## config.mk

```make
export PLATFORM = asap7
export DESIGN_NAME = raw_pulse_conditioner
export DESIGN_NICKNAME = d
export VERILOG_FILES = /design/src/rtl/raw_pulse_conditioner_pkg.sv /design/src/rtl/raw_pulse_conditioner_glitch_filter.sv /design/src/rtl/raw_pulse_conditioner.sv
export SDC_FILE = /design/constraint.sdc
export NUM_CORES = 1
export LEC_CHECK = 0
export BUFFER_PORTS_ARGS = -buffer_cell BUFx2_ASAP7_75t_R
export CORE_AREA = 3 3 12.9 13.1
export CORNER = TC
export CTS_CLUSTER_SIZE = 8
export DETAILED_ROUTE_END_ITERATION = 10
export DIE_AREA = 0 0 15.9 16.1
export GPL_TIMING_DRIVEN = 0
export PLACE_DENSITY = 0.67
export SYNTH_ARGS = -nofsm -noshare
export SYNTH_HDL_FRONTEND = slang
export SYNTH_SLANG_ARGS = --single-unit
```

## constraint.sdc

```tcl
# times in ps, capacitances in fF
create_clock -name i_clk -period 310 [get_ports i_clk]
set_clock_uncertainty 5 [all_clocks]
set_input_delay 15.5 -clock i_clk [delete_from_list [all_inputs] [get_ports i_clk]]
set_output_delay 15.5 -clock i_clk [all_outputs]
set_load 10 [all_outputs]
```

## src/rtl/raw_pulse_conditioner_pkg.sv

```systemverilog
// Shared state encodings, 40 MHz timing defaults and a saturating counter helper
// for the interrupter pulse conditioner.
package raw_pulse_conditioner_pkg;

   typedef enum logic [1:0] {
      S_IDLE  = 2'd0,
      S_ON    = 2'd1,
      S_OFF   = 2'd2,
      S_FAULT = 2'd3
   } state_e;

   localparam int unsigned C_FILT_CYC       = 4;
   localparam int unsigned C_MAX_ON_CYC     = 8000;
   localparam int unsigned C_MIN_OFF_CYC    = 400;
   localparam int unsigned C_FAULT_HOLD_CYC = 4000000;
   localparam int unsigned C_CNT_W          = 24;
   localparam logic [15:0] C_TRUNC_MAX      = 16'hFFFF;

   function automatic logic [15:0] sat_inc16(input logic [15:0] v, input logic [15:0] max_v);
      return (v >= max_v) ? max_v : v + 16'd1;
   endfunction

endpackage

```

## src/rtl/raw_pulse_conditioner_glitch_filter.sv

```systemverilog
// Two-flop synchroniser followed by a persistence filter: the output level only
// follows the input after P_FILT_CYC consecutive differing samples.
module raw_pulse_conditioner_glitch_filter #(
   parameter int unsigned P_FILT_CYC = 4
) (
   input  logic i_clk,
   input  logic i_res_n,
   input  logic i_async,
   output logic o_level
);

   localparam int unsigned           L_W    = $clog2(P_FILT_CYC + 1);
   localparam logic [L_W-1:0]        L_LAST = L_W'(P_FILT_CYC - 1);

   logic           sync1_q;
   logic           sync2_q;
   logic           level_q;
   logic           level_d;
   logic [L_W-1:0] cnt_q;
   logic [L_W-1:0] cnt_d;

   always_ff @(posedge i_clk or negedge i_res_n) begin
      if (!i_res_n) begin
         sync1_q <= 1'b0;
         sync2_q <= 1'b0;
         level_q <= 1'b0;
         cnt_q   <= '0;
      end else begin
         sync1_q <= i_async;
         sync2_q <= sync1_q;
         level_q <= level_d;
         cnt_q   <= cnt_d;
      end
   end

   // Any sample matching the current level restarts the qualification.
   always_comb begin
      level_d = level_q;
      cnt_d   = '0;
      if (sync2_q != level_q) begin
         if (cnt_q == L_LAST) begin
            level_d = ~level_q;
         end else begin
            cnt_d = cnt_q + L_W'(1);
         end
      end
   end

   assign o_level = level_q;

endmodule

```

## src/rtl/raw_pulse_conditioner.sv

```systemverilog
// Interrupter pulse conditioner: filtered input, max on-time truncation, min
// off-time, over-current lockout and a saturating truncation counter.
module raw_pulse_conditioner
   import raw_pulse_conditioner_pkg::*;
#(
   parameter int unsigned P_FILT_CYC       = C_FILT_CYC,
   parameter int unsigned P_MAX_ON_CYC     = C_MAX_ON_CYC,
   parameter int unsigned P_MIN_OFF_CYC    = C_MIN_OFF_CYC,
   parameter int unsigned P_FAULT_HOLD_CYC = C_FAULT_HOLD_CYC,
   parameter int unsigned P_CNT_W          = C_CNT_W,
   parameter logic [15:0] P_TRUNC_MAX      = C_TRUNC_MAX
) (
   input  logic        i_clk,
   input  logic        i_res_n,
   input  logic        i_en,
   input  logic        i_raw_pls,
   input  logic        i_over_current,
   input  logic        i_fault_clr,
   output logic        o_pls,
   output logic        o_fault,
   output logic [15:0] o_trunc_cnt,
   output logic [1:0]  o_state
);

   localparam logic [P_CNT_W-1:0] L_ON_LAST    = P_CNT_W'(P_MAX_ON_CYC - 1);
   localparam logic [P_CNT_W-1:0] L_OFF_LAST   = P_CNT_W'(P_MIN_OFF_CYC - 1);
   localparam logic [P_CNT_W-1:0] L_FAULT_LAST = P_CNT_W'(P_FAULT_HOLD_CYC - 1);

   logic               filt_lvl;
   state_e             state_q, state_d;
   logic [P_CNT_W-1:0] timer_q, timer_d;
   logic [15:0]        trunc_q, trunc_d;
   logic               pls_q, pls_d;
   logic               fault_q, fault_d;
   logic               trunc_inc;

   raw_pulse_conditioner_glitch_filter #(
      .P_FILT_CYC (P_FILT_CYC)
   ) u_filt (
      .i_clk   (i_clk),
      .i_res_n (i_res_n),
      .i_async (i_raw_pls),
      .o_level (filt_lvl)
   );

   always_ff @(posedge i_clk or negedge i_res_n) begin
      if (!i_res_n) begin
         state_q <= S_IDLE;
         timer_q <= '0;
         trunc_q <= '0;
         pls_q   <= 1'b0;
         fault_q <= 1'b0;
      end else begin
         state_q <= state_d;
         timer_q <= timer_d;
         trunc_q <= trunc_d;
         pls_q   <= pls_d;
         fault_q <= fault_d;
      end
   end

   // The timer saturates so a long wait in S_OFF cannot wrap below the min-off threshold.
   always_comb begin
      state_d   = state_q;
      timer_d   = (timer_q == '1) ? timer_q : timer_q + P_CNT_W'(1);
      trunc_inc = 1'b0;
      if (i_over_current) begin
         state_d   = S_FAULT;
         timer_d   = '0;
         trunc_inc = (state_q == S_ON) && filt_lvl && (timer_q == L_ON_LAST);
      end else if (state_q == S_FAULT) begin
         if ((timer_q >= L_FAULT_LAST) || i_fault_clr) begin
            state_d = S_OFF;
            timer_d = '0;
         end
      end else if (!i_en) begin
         state_d = S_IDLE;
         timer_d = '0;
      end else begin
         case (state_q)
            S_IDLE: begin
               if (filt_lvl) begin
                  state_d = S_ON;
                  timer_d = '0;
               end
            end
            S_ON: begin
               if (!filt_lvl) begin
                  state_d = S_OFF;
                  timer_d = '0;
               end else if (timer_q == L_ON_LAST) begin
                  state_d   = S_OFF;
                  timer_d   = '0;
                  trunc_inc = 1'b1;
               end
            end
            S_OFF: begin
               if ((timer_q >= L_OFF_LAST) && !filt_lvl) begin
                  state_d = S_IDLE;
               end
            end
            default: state_d = S_IDLE;
         endcase
      end
   end

   always_comb begin
      pls_d   = (state_d == S_ON);
      fault_d = (state_d == S_FAULT);
      trunc_d = trunc_inc ? sat_inc16(trunc_q, P_TRUNC_MAX) : trunc_q;
   end

   assign o_pls       = pls_q;
   assign o_fault     = fault_q;
   assign o_trunc_cnt = trunc_q;
   assign o_state     = state_q;

endmodule

```

Word-level counts from Yosys, hierarchy flattened

Index checks and enable logic that the tools add are counted.
W data, S select, Z words.

Add/subtract/negate cells: 3
Multipliers: 0
Div/mod/pow operators: 0
Magnitude comparators: 3
Equality and inequality tests: 9
Shift-type cells: 0
Mux-type cells: 27
Bitwise operators: 1
Reduce and logical (&&, ||, !) cells: 7

Operators with widths:

| operator                | number |
|---|---|
| $mux W24                | 8 |
| $pmux W24 S2            | 1 |
| $add A24 B1 Y24 const B | 1 |
| $eq A24 B13 Y1 const B  | 1 |
| $eq A24 B24 Y1 const B  | 1 |
| $ge A24 B22 Y1 const B  | 1 |
| $ge A24 B9 Y1 const B   | 1 |
| $add A16 B1 Y16 const B | 1 |
| $ge A16 B16 Y1 const B  | 1 |
| $mux W16                | 1 |
| $mux W2                 | 8 |
| $eq A2 B2 Y1 const B    | 3 |
| $mux W1                 | 6 |
| $mux W3                 | 2 |
| $pmux W2 S3             | 1 |
| $eq A2 B1 Y1 const B    | 2 |
| $add A3 B1 Y3 const B   | 1 |
| $eq A3 B2 Y1 const B    | 1 |
| $logic_and A1 B1 Y1     | 3 |
| $logic_not A2 Y1        | 1 |
| $reduce_and A2 Y1       | 1 |
| $logic_not A1 Y1        | 1 |
| $logic_or A1 B1 Y1      | 1 |
| $ne A1 B1 Y1            | 1 |
| $not A1 Y1              | 1 |

Register bits after elaboration: 50
Latch bits: 0
Memory bits (writable): 0
Bits in read-only memories: 0
Bits of input ports: 6
Output and inout bits: 20
Memories: 0

Depth between registers and ports, before layout

Gate-level depths: netlist of the first run.

Depth in word-level cells: 8
Depth in mapped cells: 8
Mapped depth without buffers: 5

Hierarchy

From an unflattened synthesis of the first run, not the netlist that was laid out.

Cells, all modules: 300
Area, all modules: 43.128 um2

By module, submodules not included:

| module                              | times used | cells each | area each (um2) | seq. area each (um2) |
|---|---|---|---|---|
| raw_pulse_conditioner               | 1          | 281        | 39.687          | 16.680 |
| raw_pulse_conditioner_glitch_filter | 1          | 19         | 3.441           | 2.274 |

Worst setup path before layout of the first run

Ideal clock, no wire load.

Kind: register to register
Start point: register timer_q[1]
End point: register trunc_q[15], in the netlist o_trunc_cnt[15]
Setup time: 27.9 ps
Arrival time: 315.5 ps
Required time: 277.1 ps
Path slack: -38.4 ps
Stages on the path, launching flop included: 8
Period minus slack after synthesis: 348.4 ps
Cell sequence: DFFASRHQNx1 > OR5x1 > BUFx3 > OR5x1 > OR4x1 > BUFx6f > OR5x1 > OAI21x1

Cells in the longest elaborated chain, start to end: 7
Elaborated cells between the ends (all ways): 8
Classes of those cells: 1 x eq/ne; 6 x mux; 1 x reduce/logical

RTL lines:

| item                     | line                                                     | text |
|---|---|---|
| start: declaration       | raw_pulse_conditioner.sv:31                              | `logic [P_CNT_W-1:0] timer_q, timer_d;` |
| start signal: assignment | raw_pulse_conditioner.sv:55                              | `timer_q <= timer_d;` |
| $eq A24 B13 Y1 *         | raw_pulse_conditioner.sv:70, raw_pulse_conditioner.sv:91 |  |
| $mux W1                  | raw_pulse_conditioner.sv:91                              | `end else if (timer_q == L_ON_LAST) begin` |
| $mux W1                  | raw_pulse_conditioner.sv:88                              | `if (!filt_lvl) begin` |
| $mux W1                  | raw_pulse_conditioner.sv:80                              | `case (state_q)` |
| $mux W1                  | raw_pulse_conditioner.sv:76                              | `end else if (!i_en) begin` |
| $mux W1                  | raw_pulse_conditioner.sv:71                              | `end else if (state_q == S_FAULT) begin` |
| $mux W1 *                | raw_pulse_conditioner.sv:67                              | `if (i_over_current) begin` |
| end signal: assignment   | raw_pulse_conditioner.sv:56                              | `trunc_q <= trunc_d;` |
| end: declaration         | raw_pulse_conditioner.sv:32                              | `logic [15:0] trunc_q, trunc_d;` |

Mark *: on every way between the ends. The rest lies on a longest branch, timed or not.
A chain may end at the register's enable or synchronous reset.

Final worst setup path of the first run

Start point: register timer_q[11]
End point: register timer_q[6]

Cells in the longest elaborated chain, start to end: 8
Elaborated cells between the ends (all ways): 13
Classes of those cells: 1 x order compare; 2 x eq/ne; 9 x mux; 1 x reduce/logical

RTL lines:

| item           | line                        | text |
|---|---|---|
| $eq A24 B24 Y1 | raw_pulse_conditioner.sv:65 | `timer_d = (timer_q == '1) ? timer_q : timer_q + P_CNT_W'(1);` |
| $mux W24       | raw_pulse_conditioner.sv:65 |  |
| $mux W24       | raw_pulse_conditioner.sv:91 |  |
| $mux W24       | raw_pulse_conditioner.sv:88 |  |
| $pmux W24 S2   | raw_pulse_conditioner.sv:80 |  |
| $mux W24       | raw_pulse_conditioner.sv:76 |  |
| $mux W24 *     | raw_pulse_conditioner.sv:71 |  |
| $mux W24 *     | raw_pulse_conditioner.sv:67 |  |
| net timer_d[6] | raw_pulse_conditioner.sv:31 |  |

Mark *: on every way through the listed nets, which the timed path passes. The rest lies on a longest branch.

==> key figures, run 1 <==
Logic synthesis
  • Register area share after synthesis: between 40 and 50%
  • Synth cell types: 34
  • Yosys Warn Count: 1
  • Avg Cell Area, Syn: about 0.14 µm²
  • Syn Inst Count: ~300
  • Synth Flop Type: DFFASRHQNx1
  • Synthesized flop and latch total: 50
  • Syn Std Cell Area: between 40 and 50 µm²
  • Asr flop ratio synth: between 90% and 100%

Routing
  • Routed vias: approximately 3,400
  • Detailed Route WL: between 900 and 1000 µm
  • Detailed Route Iter0 Violations: 38
  • DR vias/cell: between 6 and 7
  • Post-route DRC: 0
  • Post-route ant nets: 0
  • First-pass DRT Iterations: 4
  • Drt wl/cell: 1.80 µm

Clock network
  • Total CTS buffers: 5
  • CTS Buffer Depth: 2
  • Clock root buffer: BUFx2
  • CTS sink cnt: 50
  • Clk pin slew, worst setup/hold paths: approximately 46 ps
  • Htree depth: 2
  • CTS tree: built
  • Worst-Skew Late Latency: between 50 and 60 ps

STA
  • Slew Viols, Final: 0
  • Fin crit period: around 320 ps
  • Fin. Hold Viols: 0
  • Slew @ Worst Pin: about 230 ps
  • Slew headroom: around 29%
  • RSZ-0062 raised after global routing: yes
  • Setup TNS Final: -274 ps
  • Max Clk Rate: around 3100 MHz
  • Post-route clock period utilization: 105%
  • Final WS setup: -14.5 ps
  • Finish-stage setup viols: 30

Placed design
  • Gpl congestion: between 0.5 and 0.6
  • Port Buf Inserts: 25
  • Hpwl dp: roughly 640 µm
  • Worst setup slack after placement: -39.4 ps

Global route
  • Grt ovf: 0
  • Maximum number of pins on one net before global-route repair: 51
  • GRT Overall Usage: 4.46%
  • Number of global-route vias before repair: between 3,000 and 4,000
  • First-pass GRT wire length: around 1500 µm

Finish
  • Share of cells above drive strength 1: around 40%
  • Synth-to-Final Area Change: 32.4%
  • Fillers: 482
  • Layout Nets: roughly 460
  • Final antenna diode count: 0
  • Most common cell after layout, fill and taps aside: BUFx3
  • Commonest non-fill, non-tap cells in the layout: 60 x BUFx3, 50 x DFFASRHQNx1, 50 x TIEHIx1, 43 x INVx1, 42 x BUFx2

Setup path
  • CP required: between 300 and 400 ps
  • Most used cell, CP: BUFx6f
  • CP arrival: 376 ps
  • Slowest cell on the critical path: DFFASRHQNx1
  • Crit Path Class: reg -> reg
  • Critical-path cell list: OR4x1 > BUFx6f > OR3x1 > OR5x1 > AO32x2 > BUFx6f > AND3x1
  • Worst-path maximum fanout: 6
  • Startpoint types: flop
  • CP max stage delay: slightly above 70 ps
  • Crit. End Element: flop

Floorplanning
  • Die Span Y: approximately 16 µm
  • Die area: roughly 260 µm²
  • Rows: 36
  • Chip Width: 15.9 µm
  • Initial Util: between 40% and 50%
  • Core region area: about 96 µm²
  • IO Count: 26

Run status
  • Failing checks: setup timing
  • Outcome: complete, but fails checks

Power and ir drop
  • PwrDens: approximately 5500 mW/mm²
  • Pwr Total: ~0.32 mW
  • Static leakage: between 50 and 60 nW
  • Peak supply drop: approximately 2200 µV

Hold path
  • Hold WC Path Type: in -> async

Job
  • Max_cap viols: 0
[stage by stage]
step	area [µm²]	cells	util, %	hold WS [ps]
final	57.9	529	60.6	2.55
after global placement	50.1	451	52.5	16.1
after CTS	57.1	523	59.8	1.72
after detailed placement	50.1	451	52.5	16.2
after floorplan	46.2	354	-	-10.7
after global routing	57.9	529	60.6	0.465
[kinds of logic after synthesis]
family | share of synthesized area (%)
XOR/XNOR | 6.24
flip-flops | 43.4
AND/OR/NAND/NOR | 27.5
buffers and inverters | 7.34
other | 0.100
AO/OA/AOI/OAI | 15.5
[flip-flops by register name, indices dropped and copies added (netlist names), 2 cells and up]
| name | count |
|---|---|
| u_filt.cnt_q | 3 |
| timer_q | 24 |
| o_trunc_cnt | 16 |
| o_state | 2 |
[path summary, 6_finish.rpt]
| path | from | to | slack, ps | cells past startpoint |
|---|---|---|---|---|
| worst max-delay path | timer_q[11] | timer_q[6] | -14 | 7 |
| worst min-delay path | i_res_n | o_trunc_cnt[7] | 3 | 2 |
| worst max register to register | timer_q[11] | timer_q[6] | -14 | 7 |
| worst min register to register | u_filt.sync1_q | u_filt.sync2_q | 40 | 1 |
| max in group asynchronous | i_res_n | timer_q[18] | 248 | 2 |
| min in group i_clk | i_over_current | o_state[1] | 3 | 3 |
[worst max-delay path, delay by kind of cell, from the launching register on]
kind | cells | cell delay, ps
and+or+nand+nor | 4 | 140
buffers and inverters | 2 | 50
AOI/OAI and AO/OA | 1 | 55
DFF | 1 | 71
[cells in the mapped netlist, types with 2 or more instances]
cell type	number	area, µm²
AOI21x1	5	0.583
NAND2x1	8	0.700
AND3x1	28	2.45
OAI21x1	14	1.63
INVx1	43	1.88
AO21x1	5	0.437
OA21x2	15	1.53
XNOR2x2	12	1.92
AO221x1	2	0.292
BUFx6f	2	0.292
AND4x1	14	1.43
BUFx2	7	0.510
OR2x2	7	0.612
OR3x1	15	1.31
NOR2x1	11	0.962
AND5x1	4	0.467
DFFASRHQNx1	50	19.0
NOR3x1	3	0.481
OR5x1	10	1.17
OA31x2	2	0.437
OR4x1	16	1.63
AO31x2	2	0.467
OA211x2	6	0.700
XOR2x2	5	0.802
BUFx3	6	0.525
NAND3x1	2	0.321
AND2x2	4	0.350
[cell type report]
cell class / count / area [µm²] / share of cell area [%]
multi-input cells: 197 / 22.2 / 38.4
flip-flops and latches: 50 / 19.0 / 32.8
repair buffers: 99 / 8.53 / 14.7
tie cells: 50 / 2.19 / 3.78
well taps: 72 / 2.10 / 3.63
inverters: 43 / 1.88 / 3.25
plain buffers: 10 / 1.14 / 1.97
clock buffers: 7 / 0.773 / 1.34
clock inverters: 1 / 0.0729 / 0.126
[power by group]
| part | switching (mW) | internal [mW] | total, mW |
|---|---|---|---|
| clock network | 0.0610 | 0.0449 | 0.106 |
| registers | 0.00877 | 0.136 | 0.145 |
| logic | 0.0354 | 0.0314 | 0.0668 |
[routing by layer]
metal / up-vias / track usage (%) / share of wire, % / wire, µm
M7: - / 0 / 0 / 0
M2: 1894 / 10.9 / 40 / 383
M4: 15 / 1.06 / 8.4 / 80
M1: 1332 / - / - / -
M3: 196 / 8.82 / 49 / 472
M5: 0 / 0.768 / 1.9 / 18
M6: 0 / 0 / 0 / 0
[repair_timing]
action	in CTS	in global routing
hold buffers	10	0
endpoints found under the hold margin	58	0
resized for setup	21	5
setup buffers	52	9
setup endpoints to repair	41	40
pin swaps	23	15
cloned	3	1
Note: power is estimated with default switching activity, not from simulation.
==> run 2, diff against run 1 <==
--- a/config.mk
+++ b/config.mk
@@ -6,13 +6,13 @@
 export NUM_CORES = 1
 export LEC_CHECK = 0
 export BUFFER_PORTS_ARGS = -buffer_cell BUFx2_ASAP7_75t_R
-export CORE_AREA = 3 3 12.9 13.1
+export CORE_AREA = 3 3 14.7 14.9
 export CORNER = TC
 export CTS_CLUSTER_SIZE = 8
 export DETAILED_ROUTE_END_ITERATION = 10
-export DIE_AREA = 0 0 15.9 16.1
+export DIE_AREA = 0 0 17.7 17.9
 export GPL_TIMING_DRIVEN = 0
-export PLACE_DENSITY = 0.67
+export PLACE_DENSITY_LB_ADDON = 0.3
 export SYNTH_ARGS = -nofsm -noshare
 export SYNTH_HDL_FRONTEND = slang
 export SYNTH_SLANG_ARGS = --single-unit
==> run 2 against run 1 <==
Effect of this change:
- routed wire length rose by 4.6%
- setup slack improved by 5.1 ps
- count of clock-buffer cells in the layout fell by 1
- global-route usage fell by 0.75 points
- largest cell class unchanged
- the flow still finishes with violations (setup timing)
- via count fell by 0.44%
- combinational power fell by 6.9%
- worst hold slack got worse by 0.73 ps
- flip-flop and latch count did not move
- largest power group unchanged
==> key figures, run 2 (synthesized netlist as in run 1, its figures left out) <==
Finish
  • Final antenna diode count: 0 (unchanged)
  • Finished Core Util: 42.8% (-18 points)
  • Fillers: 650 (+35%)
  • Largest Register: timer_q
  • Post-route cell area: 58.0 µm² (+0.25%)
  • Most common cell after layout, fill and taps aside: BUFx3
  • Commonest non-fill, non-tap cells in the layout: 56 x BUFx3, 50 x DFFASRHQNx1, 50 x TIEHIx1, 43 x INVx1, 36 x BUFx2
  • Share of cells above drive strength 1: 39.4% (-0.44 points)
  • Max reg flops: 24 (unchanged)
  • Synth-to-Final Area Change: 32.8%
  • Layout Nets: 457 (-1.1%)
  • Non-Filler Instances: 538 (+1.7%)

Setup path
  • Crit path launch: timer_q[3]
  • Crit. End Element: flop
  • Worst-path maximum fanout: 3 (-3)
  • Reg-to-reg slack, setup: -9 ps (+5 ps)
  • Critical Path Sink: o_trunc_cnt[15]
  • CP arrival: 357 ps (-20 ps)
  • Cells on worst reg2reg path: 5 (-2)
  • Slowest cell on the critical path: DFFASRHQNx1
  • CP required: 347 ps (-15 ps)
  • Crit Path Class: reg -> reg
  • CP max stage delay: 68 ps (-3 ps)
  • Critical-path cell list: OR5x1 > OR5x1 > OR4x1 > OR5x1 > OAI21x1
  • FF-to-FF End: o_trunc_cnt[15]
  • Startpoint types: flop
  • Critical R2R Launch: timer_q[3]
  • Most used cell, CP: OR5x1

Placed design
  • Hpwl dp: 657 µm (+2.9%)
  • Port Buf Inserts: 25 (unchanged)
  • Placed Cells incl. Taps: 465 (+3.1%)
  • Placed cell areas: 50.5 µm² (+0.81%)
  • Gpl congestion: 0.522 (-6.8%)

Power and ir drop
  • PwrDens: 5550 mW/mm² (+1.1%)
  • Static leakage: 54.1 nW (-0.45%)
  • Peak supply drop: 1610 µV (-27%)
  • Combinational Power Share: 19.3% (-1.7 points)
  • Clock power frac: 35.3% (+1.9 points)
  • Sequential power share: 45.3% (-0.3 points)
  • P_sw: 0.110 mW (+5.1%)
  • Internal Pwr Total: 0.211 mW (-0.41%)
  • Sw Ratio: 34.3% (+1.2 points)

STA
  • Fin. Hold Viols: 0 (unchanged)
  • Max Clk Rate: 3130 MHz (+1.6%)
  • Hold WS: 1.82 ps (-0.728 ps)
  • Slew headroom: 29.8% (+0.42 points)
  • Slew Viols, Final: 0 (unchanged)
  • RSZ-0062 raised after global routing: yes
  • Fin crit period: 319 ps (-5.07 ps)
  • Final WS setup: -9.40 ps (+5.07 ps)
  • Finish-stage setup viols: 24 (-20%)
  • Post-route clock period utilization: 103% (-1.6 points)
  • Slew @ Worst Pin: 225 ps (-1.35 ps)

Run status
  • Outcome: complete, but fails checks
  • Failing checks: setup timing

Clock network
  • Total CTS buffers: 5 (unchanged)
  • Clock root buffer: BUFx4
  • CTS sink cnt: 50 (unchanged)
  • Clk pin slew, worst setup/hold paths: 29 ps (-17 ps)
  • CTS Buffer Depth: 2 (unchanged)
  • Htree depth: 2 (unchanged)
  • CTS tree: built
  • Worst-Skew Late Latency: 61 ps (+2 ps)

Floorplanning
  • Die Span Y: 17.9 µm (+11%)
  • Rows: 43 (+19%)
  • Initial Util: 32.3% (-13 points)
  • Core region area: 135 µm² (+42%)
  • Die area: 317 µm² (+24%)
  • Chip Width: 17.7 µm (+11%)
  • IO Count: 26 (unchanged)

Routing
  • Routed vias: 3,422 (-0.44%)
  • M2 WL: 412 µm (+7.6%)
  • Post-route DRC: 0 (unchanged)
  • DR vias/cell: 6.36 (-2.1%)
  • Detailed Route Iter0 Violations: 102 (+170%)
  • M3 routed wirelength: 497 µm (+5.3%)
  • M4 routed WL: 72 µm (-10%)
  • Drt wl/cell: 1.86 µm (+2.9%)
  • Post-route ant nets: 0 (unchanged)
  • Detailed Route WL: 998 µm (+4.6%)
  • First-pass DRT Iterations: 4 (unchanged)

Global route
  • GRT Overall Usage: 3.71% (-0.75 points)
  • Number of global-route vias before repair: 3,057 (-3.4%)
  • First-pass GRT wire length: 1580 µm (+2.1%)
  • Maximum number of pins on one net before global-route repair: 51 (unchanged)
  • Grt ovf: 0 (unchanged)

Job
  • Max_cap viols: 0 (unchanged)

Hold path
  • Hold WC Path Type: in -> reg
  • Worst Min Path Start: i_fault_clr
run 2: cell count changes in the layout (fill, tap and decap cells not counted), sizes merged:
cell  before  now
BUF      116  110
INV       44   45
run 2: layout make-up:
class                      instances  area (µm²)  area share (%)
buffer                            11        1.22            2.11
multi-input combinational        197        22.3            38.5
tie                               50        2.19            3.77
sequential                        50        19.0            32.7
inverter                          43        1.88            3.24
timing repair buffer              93        8.05            13.9
clock inverter                     2       0.190           0.327
clock buffer                       6       0.714            1.23
tap                               86        2.51            4.32
run 2: worst max-delay path, delay by kind of cell, from the launching register on:
family,cells,cell delay (ps)
flops,1,68
compound gates,1,15
simple gates,4,212
run 2: timing repair:
item / in CTS / in global routing
cloned: 1 / 2
pin swaps: 10 / 31
gates resized for setup: 16 / 7
hold buffers: 9 / 0
hold endpoints to repair: 58 / 0
setup buffers: 45 / 14
endpoints found under the setup margin: 41 / 42
run 2: worst min-delay path by stage:
stage	slack (ps)	endpoint	cells past startpoint
5_1_grt	2	o_state[0]	4
6_report	2	o_state[0]	4
2_1_floorplan	-11	o_fault	0
3_5_place_dp	16	u_filt.sync1_q	1
3_3_place_gp	16	u_filt.sync1_q	1
4_1_cts	0.5	o_state[1]	3
run 2: routing by layer:
layer  track usage, %  share of wire [%]  vias to the layer above
M5              0.832                1.6                        0
M2               8.79                 41                     1904
M6                  0                  0                        0
M7                  0                  0                        -
M3               7.39                 50                      177
M4              0.887                7.2                       20
M1                  -                  -                     1321
run 2: power by group through the flow:
stage | clock [mW] | combinational, mW | sequential [mW]
2_1_floorplan | 0 | 0.0435 | 0.149
4_1_cts | 0.116 | 0.0608 | 0.146
6_report | 0.114 | 0.0622 | 0.146
3_5_place_dp | 0 | 0.0539 | 0.151
3_3_place_gp | 0 | 0.0534 | 0.151
5_1_grt | 0.122 | 0.0655 | 0.147
run 2: through the flow:
step / setup WS (ps) / power [mW] / TNS (ps)
after CTS: -21.7 / 0.323 / -132
final: -9.40 / 0.322 / -103
after floorplan: -28.9 / 0.192 / -288
after detailed placement: -45.3 / 0.205 / -1122
after global placement: -41.6 / 0.204 / -1059
after global routing: -18.0 / 0.334 / -390
==> run 3, diff against run 2 <==
--- a/config.mk
+++ b/config.mk
@@ -11,8 +11,7 @@
 export CTS_CLUSTER_SIZE = 8
 export DETAILED_ROUTE_END_ITERATION = 10
 export DIE_AREA = 0 0 17.7 17.9
-export GPL_TIMING_DRIVEN = 0
-export PLACE_DENSITY_LB_ADDON = 0.3
+export PLACE_DENSITY = 0.49
 export SYNTH_ARGS = -nofsm -noshare
 export SYNTH_HDL_FRONTEND = slang
 export SYNTH_SLANG_ARGS = --single-unit
==> run 3 against run 2 <==
Effect of this change:
- the flow still finishes with violations (setup timing)
- flip-flop and latch count unchanged
- maximum frequency up 1.4%
- first-iteration DRC count down 48%
- utilization down 1.5 points
- count of clock-buffer cells in the layout up 1
- critical path type unchanged
- largest power group unchanged
==> key figures, run 3 (synthesized netlist as in run 1, its figures left out) <==
Finish
  • Max reg flops: 24 (unchanged)
  • Share of cells above drive strength 1: 36.1% (-3.3 points)
  • Commonest non-fill, non-tap cells in the layout: 53 x BUFx3, 50 x DFFASRHQNx1, 50 x TIEHIx1, 43 x INVx1, 36 x BUFx2
  • Largest Register: timer_q
  • Final antenna diode count: 0 (unchanged)
  • Most common cell after layout, fill and taps aside: BUFx3
  • Fillers: 732 (+13%)
  • Multi-input gate area: 21.9 µm² (-1.8%)
  • FF/Latch Area: 19.0 µm² (unchanged)
  • Non-Filler Instances: 524 (-2.6%)
  • Layout Nets: 444 (-2.8%)
  • Synth-to-Final Area Change: 28.0%

Placed design
  • Worst setup slack after placement: -8.08 ps (+37.2 ps)
  • Gpl congestion: 0.532 (+2.1%)
  • Hpwl dp: 724 µm (+10%)
  • Port Buf Inserts: 25 (unchanged)
  • Placed Cells incl. Taps: 504 (+8.4%)

Routing
  • Detailed Route WL: 946 µm (-5.2%)
  • Post-route ant nets: 0 (unchanged)
  • Routed vias: 3,210 (-6.2%)
  • Post-route DRC: 0 (unchanged)
  • DR vias/cell: 6.13 (-3.7%)
  • First-pass DRT Iterations: 4 (unchanged)
  • Drt wl/cell: 1.81 µm (-2.7%)
  • Detailed Route Iter0 Violations: 53 (-48%)

Global route
  • Grt ovf: 0 (unchanged)
  • GR Util M2: 9.28% (+0.49 points)
  • GR Util M4: 1.14% (+0.26 points)
  • GR peak layer: M2
  • Number of global-route vias before repair: 2,989 (-2.2%)
  • First-pass GRT wire length: 1540 µm (-2.4%)
  • M3 Use GR: 6.60% (-0.80 points)
  • Maximum number of pins on one net before global-route repair: 51 (unchanged)
  • GRT Overall Usage: 3.66% (-0.056 points)

STA
  • Final WS setup: -5.07 ps (+4.32 ps)
  • Slew Viols, Final: 0 (unchanged)
  • Post-route clock period utilization: 102% (-1.4 points)
  • Max Clk Rate: 3170 MHz (+1.4%)
  • Fin crit period: 315 ps (-4.32 ps)
  • Setup TNS Final: -72.7 ps (+30.0 ps)
  • Finish-stage setup viols: 27 (+13%)
  • RSZ-0062 raised after global routing: yes
  • Slew headroom: 27.5% (-2.2 points)
  • Fin. Hold Viols: 0 (unchanged)
  • Slew @ Worst Pin: 232 ps (+7.20 ps)

Hold path
  • Hold WC Path Type: in -> reg
  • Worst Min Path Start: i_fault_clr

Power and ir drop
  • Peak supply drop: 2030 µV (+26%)
  • Static leakage: 49.7 nW (-8.1%)
  • PwrDens: 5350 mW/mm² (-3.5%)

Setup path
  • Startpoint types: flop
  • Crit. End Element: flop
  • Crit Path Class: reg -> reg
  • Worst-path maximum fanout: 16 (+13)
  • CP required: 358 ps (+11 ps)
  • Critical R2R Launch: timer_q[9]
  • Crit path launch: timer_q[9]
  • CP arrival: 363 ps (+7 ps)

Floorplanning
  • Initial Util: 32.3% (unchanged)
  • Core region area: 135 µm² (unchanged)
  • IO Count: 26 (unchanged)
  • Die area: 317 µm² (unchanged)
  • Chip Width: 17.7 µm (unchanged)
  • Rows: 43 (unchanged)
  • Die Span Y: 17.9 µm (unchanged)

Clock network
  • Worst-Skew Late Latency: 58 ps (-2 ps)
  • Clock root buffer: BUFx4
  • CTS Buffer Depth: 2 (unchanged)
  • CTS sink cnt: 50 (unchanged)
  • CTS tree: built
  • Htree depth: 2 (unchanged)
  • Clk pin slew, worst setup/hold paths: 26 ps (-3 ps)
  • Total CTS buffers: 5 (unchanged)

Run status
  • Outcome: complete, but fails checks
  • Failing checks: setup timing

Job
  • Max_cap viols: 0 (unchanged)
run 3: what timing repair did:
item | in CTS | in global routing
hold endpoints to repair | 29 | 0
hold buffers | 9 | 0
setup buffers | 0 | 4
endpoints found under the setup margin | 35 | 35
pin swaps | 5 | 3
resized for setup | 1 | 1
run 3: final cells by class:
class | count | area share, %
timing repair buffer | 92 | 14.0
tap | 86 | 4.48
inverter | 43 | 3.36
sequential | 50 | 33.9
tie | 50 | 3.91
multi-input combinational | 196 | 39.2
clock buffer | 7 | 1.17
run 3: routing by layer:
| layer | vias up | routed length (µm) |
|---|---|---|
| M7 | - | 0 |
| M6 | 0 | 0 |
| M5 | 0 | 13 |
| M4 | 14 | 52 |
| M3 | 99 | 426 |
| M2 | 1803 | 453 |
| M1 | 1294 | - |
run 3: critical path: stages, from the launching register on:
cell and delay, ps:
DFFASRHQNx1 64, OR4x1 52, BUFx6f 25, OR3x1 33
OR5x1 47, AO32x1 35, BUFx6f 26, AND3x1 20
run 3: final timing paths:
path,end,slack [ps],depth (start not counted)
max,timer_q[6],-5,7
max reg2reg,timer_q[6],-5,7
max in group asynchronous,u_filt.cnt_q[2],242,2
min,o_state[0],6,4
min in group asynchronous,timer_q[19],6,2
min reg2reg,u_filt.sync2_q,41,1
run 3: report_power, final:
part	internal (mW)	leakage [nW]	switching, mW	total, mW
clock	0.0358	0.733	0.0563	0.0920
sequential	0.137	8.11	0.00700	0.144
combinational	0.0277	40.9	0.0361	0.0638
run 3: stage by stage:
stage                     total power [mW]  hold WS [ps]  util (%)  cell area [µm²]
after CTS                            0.303          5.81      40.9             55.4
after global placement               0.210          16.1      39.9             54.0
after floorplan                      0.192         -10.7         -             46.2
final                                0.299          6.28      41.3             55.9
after global routing                 0.313          4.72      41.3             55.9
after detailed placement             0.210          16.1      39.9             54.0
